`src/rtl/mon_dispatch_arb_pkg.sv`:
```
// Shared constants and helpers for the monitor dispatch arbiter and its lanes.
package mon_dispatch_arb_pkg;

  localparam int EVT_W_DEFAULT = 32;

  // Lane-ID width; kept at least 1 so a two-lane build still has a real index bit.
  function automatic int lane_w(input int n_mon);
    return (n_mon <= 2) ? 1 : $clog2(n_mon);
  endfunction

endpackage

```
`src/rtl/mon_dispatch_arb_order_fifo.sv`:
```
// Small circular FIFO of lane IDs that remembers dispatch order.
// A push and a pop in the same cycle leave the count unchanged.
module mon_order_fifo #(
  parameter int DEPTH = 2,
  parameter int W     = 1
) (
  input  logic         clk,
  input  logic         reset,
  input  logic         push,
  input  logic [W-1:0] push_data,
  input  logic         pop,
  output logic [W-1:0] head,
  output logic         empty,
  output logic         full
);

  localparam int PTR_W = (DEPTH <= 2) ? 1 : $clog2(DEPTH);
  localparam int CNT_W = $clog2(DEPTH + 1);

  logic [W-1:0]     mem [DEPTH];
  logic [PTR_W-1:0] wr_ptr;
  logic [PTR_W-1:0] rd_ptr;
  logic [CNT_W-1:0] count;

  function automatic logic [PTR_W-1:0] ptr_inc(input logic [PTR_W-1:0] p);
    return (p == PTR_W'(DEPTH - 1)) ? '0 : p + PTR_W'(1);
  endfunction

  assign head  = mem[rd_ptr];
  assign empty = (count == '0);
  assign full  = (count == CNT_W'(DEPTH));

  always_ff @(posedge clk or posedge reset) begin
    if (reset) begin
      wr_ptr <= '0;
      rd_ptr <= '0;
      count  <= '0;
      for (int i = 0; i < DEPTH; i++) mem[i] <= '0;
    end else begin
      if (push) begin
        mem[wr_ptr] <= push_data;
        wr_ptr      <= ptr_inc(wr_ptr);
      end
      if (pop) rd_ptr <= ptr_inc(rd_ptr);
      case ({push, pop})
        2'b10:   count <= count + CNT_W'(1);
        2'b01:   count <= count - CNT_W'(1);
        default: count <= count;
      endcase
    end
  end

endmodule

```
`src/rtl/mon_dispatch_arb.sv`:
```
// Round-robin dispatcher of DUT transactions to sub_mon lanes, with in-order event return.
// Optional MON_ARB_STATS_EN adds saturating accept/stall counters.
module mon_dispatch_arb
  import mon_dispatch_arb_pkg::*;
#(
  parameter int WIDTH = 32,
  parameter int EVT_W = EVT_W_DEFAULT,
  parameter int N_MON = 2
) (
  input  logic                   clk,
  input  logic                   reset,
  input  logic                   i_txn_valid,
  output logic                   o_txn_ready,
  input  logic [WIDTH-1:0]       i_dut_ia,
  input  logic [WIDTH-1:0]       i_dut_ib,
  input  logic [WIDTH-1:0]       i_dut_os,
  output logic [N_MON-1:0]       o_mon_valid,
  output logic [WIDTH-1:0]       o_mon_a,
  output logic [WIDTH-1:0]       o_mon_b,
  output logic [WIDTH-1:0]       o_mon_o,
  input  logic [N_MON-1:0]       i_mon_evt_valid,
  input  logic [N_MON*EVT_W-1:0] i_mon_evt,
  output logic                   o_event_valid,
  output logic [EVT_W-1:0]       o_event,
  output logic                   o_err
`ifdef MON_ARB_STATS_EN
  ,
  output logic [31:0]            o_stat_txn,
  output logic [31:0]            o_stat_stall
`endif
);

  localparam int LANE_W = lane_w(N_MON);

  logic [N_MON-1:0]  lane_busy;
  logic [N_MON-1:0]  hold_valid;
  logic [EVT_W-1:0]  hold [N_MON];
  logic [LANE_W-1:0] rr_ptr;
  logic [LANE_W-1:0] grant;
  logic              grant_found;
  logic              accept;
  logic [LANE_W-1:0] head;
  logic              fifo_empty;
  logic              fifo_full;
  logic              pop;

  assign o_txn_ready = |(~lane_busy);
  assign accept      = i_txn_valid & o_txn_ready;
  assign pop         = ~fifo_empty & hold_valid[head];

  always_comb begin
    int idx;
    grant_found = 1'b0;
    grant       = '0;
    idx         = 0;
    for (int i = 0; i < N_MON; i++) begin
      idx = int'(rr_ptr) + i;
      if (idx >= N_MON) idx = idx - N_MON;
      if (!grant_found && !lane_busy[idx]) begin
        grant_found = 1'b1;
        grant       = LANE_W'(idx);
      end
    end
  end

  mon_order_fifo #(
    .DEPTH (N_MON),
    .W     (LANE_W)
  ) u_order_fifo (
    .clk       (clk),
    .reset     (reset),
    .push      (accept & grant_found & ~fifo_full),
    .push_data (grant),
    .pop       (pop),
    .head      (head),
    .empty     (fifo_empty),
    .full      (fifo_full)
  );

  always_ff @(posedge clk or posedge reset) begin
    if (reset) begin
      lane_busy     <= '0;
      hold_valid    <= '0;
      rr_ptr        <= '0;
      o_mon_valid   <= '0;
      o_mon_a       <= '0;
      o_mon_b       <= '0;
      o_mon_o       <= '0;
      o_event_valid <= 1'b0;
      o_event       <= '0;
      o_err         <= 1'b0;
      for (int l = 0; l < N_MON; l++) hold[l] <= '0;
    end else begin
      o_mon_valid   <= '0;
      o_event_valid <= 1'b0;

      if (accept) begin
        lane_busy[grant]   <= 1'b1;
        rr_ptr             <= (grant == LANE_W'(N_MON - 1)) ? '0 : grant + LANE_W'(1);
        o_mon_valid[grant] <= 1'b1;
        o_mon_a            <= i_dut_ia;
        o_mon_b            <= i_dut_ib;
        o_mon_o            <= i_dut_os;
      end

      // Events on idle lanes or lanes already holding one are dropped and flagged.
      for (int l = 0; l < N_MON; l++) begin
        if (i_mon_evt_valid[l]) begin
          if (lane_busy[l] && !hold_valid[l]) begin
            hold_valid[l] <= 1'b1;
            hold[l]       <= i_mon_evt[l*EVT_W +: EVT_W];
          end else begin
            o_err <= 1'b1;
          end
        end
      end

      if (pop) begin
        o_event          <= hold[head];
        o_event_valid    <= 1'b1;
        hold_valid[head] <= 1'b0;
        lane_busy[head]  <= 1'b0;
      end
    end
  end

`ifdef MON_ARB_STATS_EN
  always_ff @(posedge clk or posedge reset) begin
    if (reset) begin
      o_stat_txn   <= '0;
      o_stat_stall <= '0;
    end else begin
      if (accept && (o_stat_txn != '1)) o_stat_txn <= o_stat_txn + 32'd1;
      if (i_txn_valid && !o_txn_ready && (o_stat_stall != '1)) o_stat_stall <= o_stat_stall + 32'd1;
    end
  end
`endif

endmodule

```
`config.mk`:
```
export PLATFORM = ihp-sg13g2
export DESIGN_NAME = mon_dispatch_arb
export DESIGN_NICKNAME = d
export VERILOG_FILES = /design/src/rtl/mon_dispatch_arb_pkg.sv /design/src/rtl/mon_dispatch_arb_order_fifo.sv /design/src/rtl/mon_dispatch_arb.sv
export SDC_FILE = /design/constraint.sdc
export NUM_CORES = 1
export LEC_CHECK = 0
export ABC_AREA = 0
export BUFFER_PORTS_ARGS = -buffer_cell sg13g2_buf_2
export CORE_MARGIN = 35
export CORE_UTILIZATION = 25
export DETAILED_ROUTE_END_ITERATION = 8
export GPL_ROUTABILITY_DRIVEN = 0
export GPL_TIMING_DRIVEN = 0
export PLACE_DENSITY_LB_ADDON = 0.2
export SETUP_SLACK_MARGIN = 0.3
export SLEW_MARGIN = 10
export SYNTH_ARGS = -nofsm -noshare
export SYNTH_HDL_FRONTEND = slang
export SYNTH_SLANG_ARGS = --single-unit
```
`constraint.sdc`:
```
create_clock -name clk -period 11.67 [get_ports clk]
set_clock_uncertainty 0.1 [all_clocks]
set_input_delay 0.5835 -clock clk [delete_from_list [all_inputs] [get_ports clk]]
set_output_delay 0.5835 -clock clk [all_outputs]
set_load 0.03 [all_outputs]
```
==> results.toml, run 1 <==
[run_status]
status = "complete, no violations"

[clock_network]
cts_root_buffer = "buf_8"
numCtsBuffers = 31
clk_path_buf_depth = 3
postCtsSetupRepairBufs = 0
cts_hold_buf = 0
htreeDepth = 2
clk_pin_slew_ps = 30
cts_tree = "built"
clkLatencyLatePin_ps = 300
cts_resized = 0
cts_sinks = 207

[grt]
grtUsageTotal_pct = 5.713
first_global_vias = 6724
grt_pass1_wl_um = 62700
grt_antenna_before_repair = 0
grt_start_max_net_pins = 9
grt_overflow = 0

[setup_path]
cpPeakStageDelay_ps = 270
reg2reg_slack_ps = 9980
endpoint_kind = "async pin"
arrival_ps = 1720
critPathMaxFanout = 8
cp_top_family = "buffers and inverters"
crit_buf_inv = 6
crit_type = "input port to async pin"
crit_top_cell = "buf_1"
crit_required_ps = 11690
start_kind = "input port"
slowest_stage = "buf_1"
worstPathCellList = "buf_2 > inv_1 > buf_1 > buf_1 > buf_1 > buf_1"

[drt]
drtAntennaViolNets = 0
wl_metal2_um = 20050
finalWirelength_um = 46180
dr_wl_metal4_um = 70
wl_per_cell_um = 45.45
dr.pass1.iters = 4
via_count = 5974
drc_errors = 0
routed_via_density = 5.880
metal3_length_um = 26060
drtIter0Drc = 122

[pwr]
ir_worst_vdd_mv = 1.104
p_switching_uw = 909.4
pwr-share-seq_pct = 48.2
p_leak_uw = 2.713
p_comb_share_pct = 33.3
powerDensity_nw_per_um2 = 160.5
clockPowerShare_pct = 18.5
swShare_pct = 28.25
p_int_uw = 2307

[finish]
area_growth_pct = 29.60
drive_gt1_share_pct = 36.12
final_area_um2 = 20060
final_cell_mix = "buf_2, dfrbpq_1, mux2_1"
nFillCells = 3899
nets = 1180
final_common_cell = "buf_2"
antenna_cells = 0

[yosys]
synth_area_per_cell_um2 = 25.09
syn_inst = 617
yosysUniqueCellTypes = 28
ys.warnings.count = 1
synth-seq-cells = 207
synth_nets = 782
seq_area_frac_synth_pct = 65.52
synthesis.area_um2 = 15480

[die]
io_pins = 298
core_area_um2 = 61090
dieArea_um2 = 101600
start_util_pct = 25.34
nWellTaps = 0
rows = 65
die_h_um = 318.8
die_x_um = 318.8

[timing]
slew_violations = 0
maxSlewHeadroom_pct = 87.93
final_hold_viol_count = 0
fin_ws_ps = 9959
setup_viol = 0
hold-worst-slack_ps = 185.8
rsz0062_at_grt = "no"
finalSetupTns_ps = 0
min_period_ps = 1711
fmax_mhz = 584.5
worst_slew_pin_slew_ps = 302.6
drv_fanout = 0
min_period_over_period_pct = 14.66

[place]
preCtsSetupSlack_ps = 9501
place_hpwl_um = 38210
placed_cell_area_um2 = 18670
io_buffers = 297

[run]
drv_cap = 0

[hold_path]
hold_path_class = "flip-flop to flip-flop"
state kept, by name, summed over array words and instances, names as in the netlist:
register / count
hold: 64
o_event: 32
o_mon_a: 32
o_mon_b: 32
o_mon_o: 32
hold_valid: 2
lane_busy: 2
o_mon_valid: 2
u_order_fifo.count: 2
u_order_fifo.mem: 2
o_err: 1
o_event_valid: 1
rr_ptr: 1
u_order_fifo.rd_ptr: 1
u_order_fifo.wr_ptr: 1
through the flow:
step	total power, uW	utilization [%]	instances
2_1_floorplan	2241	-	617
3_3_place_gp	2632	29.75	914
3_5_place_dp	2657	30.56	982
4_1_cts	3258	32.84	1016
5_1_grt	3375	32.84	1016
6_report	3219	32.84	1016
worst register-to-register path: stages (launching register included):
cell and delay (ps):
dfrbpq_1 220, nand2_1 110, and2_1 130, buf_8 80, buf_1 240, buf_4 190, buf_1 260, mux2_1 230
synth_stat cells:
| cell type | n | area share, % |
|---|---|---|
| or3_1 | 1 | 0.082 |
| nand2b_1 | 3 | 0.18 |
| nor2_2 | 1 | 0.070 |
| nand4_1 | 1 | 0.070 |
| nand2_1 | 5 | 0.23 |
| mux2_1 | 164 | 19 |
| buf_2 | 9 | 0.53 |
| nor2b_2 | 1 | 0.082 |
| xnor2_1 | 1 | 0.094 |
| and2_1 | 2 | 0.12 |
| dfrbpq_1 | 207 | 66 |
| inv_2 | 1 | 0.047 |
| a22oi_1 | 33 | 2.3 |
| a21oi_2 | 1 | 0.094 |
| or2_1 | 32 | 1.9 |
| a21oi_1 | 4 | 0.23 |
| nor2_1 | 8 | 0.38 |
| nor2b_1 | 33 | 1.9 |
| buf_4 | 14 | 1.3 |
| nor3_2 | 1 | 0.11 |
| o21ai_1 | 5 | 0.29 |
| buf_8 | 9 | 1.4 |
| nand3b_1 | 1 | 0.082 |
| nor3_1 | 33 | 1.9 |
| buf_1 | 5 | 0.23 |
| a21o_1 | 1 | 0.082 |
| inv_1 | 38 | 1.3 |
| nand3_1 | 3 | 0.18 |
path summary, 6_finish.rpt:
path / start / end / cells after the start
max in group clk: i_txn_valid / o_mon_o[8]$_DFFE_PP0P_ / 7
setup reg to reg: lane_busy[1]$_DFF_PP0_ / o_mon_o[8]$_DFFE_PP0P_ / 7
min in group asynchronous: reset / o_event[3]$_DFFE_PP0P_ / 3
hold reg to reg: o_err$_DFF_PP0_ / o_err$_DFF_PP0_ / 1
hold / removal: o_err$_DFF_PP0_ / o_err$_DFF_PP0_ / 1
setup / recovery: reset / o_mon_b[6]$_DFFE_PP0P_ / 6
cell families (layout without fill, tap and decap cells):
| kind of cell | Yosys count | after routing | synth area share (%) |
|---|---|---|---|
| multiplexers | 164 | 164 | 19.23 |
| XOR/XNOR | 1 | 1 | 0.09378 |
| AND/OR/NAND/NOR | 125 | 125 | 7.315 |
| AO/OA/AOI/OAI | 44 | 44 | 3.016 |
| buffers and inverters | 76 | 475 | 4.830 |
| flip-flops | 207 | 207 | 65.52 |
power by group through the flow:
stage	sequential, uW	combinational (uW)	clock (uW)
2_1_floorplan	1750	493	0
3_3_place_gp	1580	1060	0
3_5_place_dp	1560	1100	0
4_1_cts	1550	1100	604
5_1_grt	1580	1160	630
6_report	1550	1070	596
area by class of cell:
cell class / count / area (um2) / share of cell area, %
buffer: 37 / 533.4 / 2.659
inverter: 39 / 214.1 / 1.067
timing repair buffer: 365 / 3188 / 15.89
sequential: 207 / 10140 / 50.55
clock inverter: 1 / 5.443 / 0.02713
multi-input combinational: 334 / 4590 / 22.88
clock buffer: 33 / 1388 / 6.919
metal layers:
metal | up-vias | share of wire, % | GRT usage (%)
Metal1 | 3097 | - | -
Metal2 | 2859 | 43 | 11.02
Metal3 | 18 | 56 | 11.68
Metal4 | 0 | 0.15 | 0
Metal5 | - | 0 | 0
No activity file was read; power rests on OpenSTA's default activity.
==> inputs of run 2 (changes only) <==
ABC_AREA = 1   (was 0)
clock period = 1.7 ns   (was 11.67 ns; I/O delays follow)
==> run 2 against run 1 <==
- utilization up 5.2 points
- wire length down 2.5%
- global-route usage about the same
- total power increased to 6.8 times the previous value
- clock-buffer cell count stayed put
- sequential share of layout area fell by 5.9 points
- die area down 1.2%
- critical path depth up 1
- register-to-register slack lost 9600 ps
- synthesized cell count is 7.0% higher
- highest routed layer unchanged
==> results.toml, run 2 <==
[run_status]
status = "complete, no violations"

[hold_path]
hold_path_class = "input port to async pin"

[drt]
routed_via_density = 5.433
wl_per_cell_um = 36.70
finalWirelength_um = 45030
dr.pass1.iters = 4
drtAntennaViolNets = 0
drc_errors = 0
via_count = 6666
drtIter0Drc = 168

[setup_path]
worstPathCellList = "nand2_2 > nand2_1 > buf_4 > buf_8 > buf_2 > buf_1 > mux2_1"
crit_type = "flip-flop to flip-flop"
critPathMaxFanout = 8
endpoint_kind = "flip-flop"
cpPeakStageDelay_ps = 250
start_kind = "flip-flop"
arrival_ps = 1390
crit_required_ps = 1780
slowest_stage = "buf_1"

[finish]
area_growth_pct = 48.94
final_area_um2 = 22710
largest_reg_flops = 64
drive_gt1_share_pct = 32.36
antenna_cells = 0
final_common_cell = "buf_2"
final_cell_mix = "buf_2, dfrbpq_1, dlygate4sd3_1"
largest-register = "hold"
nets = 1391

[timing]
fmax_mhz = 767.7
maxSlewHeadroom_pct = 88.41
drv_fanout = 0
setup_viol = 0
worst_slew_pin_slew_ps = 290.7
finalSetupTns_ps = 0
hold-worst-slack_ps = 78.63
min_period_ps = 1303
rsz0062_at_grt = "no"
fin_ws_ps = 397.5
slew_violations = 0
min_period_over_period_pct = 76.62
final_hold_viol_count = 0

[die]
start_util_pct = 25.54
rows = 64
die_h_um = 316.9
die_x_um = 316.9
io_pins = 298
nWellTaps = 0
dieArea_um2 = 100400
core_area_um2 = 59690

[yosys]
synth_nets = 825
synth_common_cells = "dfrbpq_1, mux2_1, nor2_1"
synthTopCellsByArea = "dfrbpq_1, mux2_1, a21oi_1"
synth-seq-cells = 207
synth_simple_gate_area_share_pct = 6.379
ys.warnings.count = 1
synth_comb_area_leader = "multiplexers"
synthesis.area_um2 = 15240
synth_area_leader_cell = "dfrbpq_1"
seq_area_frac_synth_pct = 66.52
syn_inst = 660
synthMuxAreaShare_pct = 15.23
synth-compound-area-share_pct = 6.582
synth_most_common_cell = "dfrbpq_1"
synth-main-ff-cell = "dfrbpq_1"
synth_xor_area_share_pct = 0.2856
synth_area_per_cell_um2 = 23.10
yosysUniqueCellTypes = 22
synth_top_area_share_pct = 66.52

[grt]
grtUsageTotal_pct = 5.719
grt_antenna_before_repair = 0
grt_overflow = 0
grt_start_max_net_pins = 9
grt_pass1_wl_um = 63810
first_global_vias = 7657

[clock_network]
clk_pin_slew_ps = 30
cts_sinks = 207
clkLatencyLatePin_ps = 300
numCtsBuffers = 31
htreeDepth = 2
cts_tree = "built"
cts_root_buffer = "buf_8"
clk_path_buf_depth = 3

[place]
preCtsSetupSlack_ps = -450.4
io_buffers = 297
placed_cell_area_um2 = 18460
place_hpwl_um = 35840

[run]
drv_cap = 0

[pwr]
powerDensity_nw_per_um2 = 968.2
power_uw = 21980
ir_worst_vdd_mv = 13.26
p_leak_uw = 2.517
run 2: changes by cell type after synthesis, moves of 6 or more:
cell / delta
a21oi_1: +65
nor2_1: +62
nand2_1: +38
mux2_1: -36
a22oi_1: -33
nor2b_1: -32
o21ai_1: +32
or2_1: -32
nor3_1: -31
buf_4: -10
buf_2: +9
inv_1: +8
nand2_2: +6
run 2: logic make-up (layout without fill, tap and decap cells):
group                     after synthesis  in the layout
and+or+nand+nor                       128            128
AOI/OAI and AO/OA                     109            109
xor gates and xnor gates                3              3
buffers and inverters                  85            652
DFF                                   207            207
muxes                                 128            128
run 2: layout make-up:
type                            count  area [um2]
Fill cell                        3625       36980
Sequential cell                   207       10140
Timing Repair Buffer              533        6046
Multi-Input combinational cell    368        4345
Clock buffer                       33        1388
Buffer                             38       509.8
Inverter                           47       266.7
Clock inverter                      1       5.443
run 2: metrics by stage:
step           instances  util, %
3_5_place_dp        1028    30.93
2_1_floorplan        660        -
4_1_cts             1226    37.93
3_3_place_gp         957    30.06
5_1_grt             1227    38.04
6_report            1227    38.04
run 2: where the power goes:
group	total, uW	switching (uW)	internal (uW)
clock	4050	1450	2590
sequential	10600	703	9850
combinational	7380	4100	3280
total	22000	6250	15700
run 2: what timing repair did:
action / CTS / global route
resized for setup: 33 / 11
setup buffers: 1 / 1
pin swaps: 1 / 1
hold endpoints to repair: 163 / 0
hold buffers: 163 / 0
setup endpoints to repair: 110 / 76
run 2: worst paths after layout:
| path | cells past startpoint | start | endpoint | slack, ps |
|---|---|---|---|---|
| setup / recovery | 7 | lane_busy[1]$_DFF_PP0_ | o_mon_b[8]$_DFFE_PP0P_ | 400 |
| hold / removal | 3 | reset | o_mon_o[31]$_DFFE_PP0P_ | 80 |
| setup reg to reg | 7 | lane_busy[1]$_DFF_PP0_ | o_mon_b[8]$_DFFE_PP0P_ | 400 |
| hold reg to reg | 2 | o_event[16]$_DFFE_PP0P_ | o_event[16]$_DFFE_PP0P_ | 180 |
| max in group asynchronous | 6 | reset | hold[20]$_DFFE_PP0P_ | 580 |
| min in group clk | 5 | i_mon_evt_valid[0] | hold[63]$_DFFE_PP0P_ | 80 |
run 2: worst max-delay path: cells and delay by family, from the launching register on:
family,cells,cell delay (ps)
buf+inv,4,550
mux,1,220
simple gates,2,100
flops,1,210
run 2: layer usage:
layer,wire length (um),up-vias,share of wire (%),track usage [%]
Metal3,21200,22,47,9.899
Metal5,0,-,0,0
Metal2,23460,3135,52,13.19
Metal4,364,0,0.81,0.08697
Metal1,-,3509,-,-
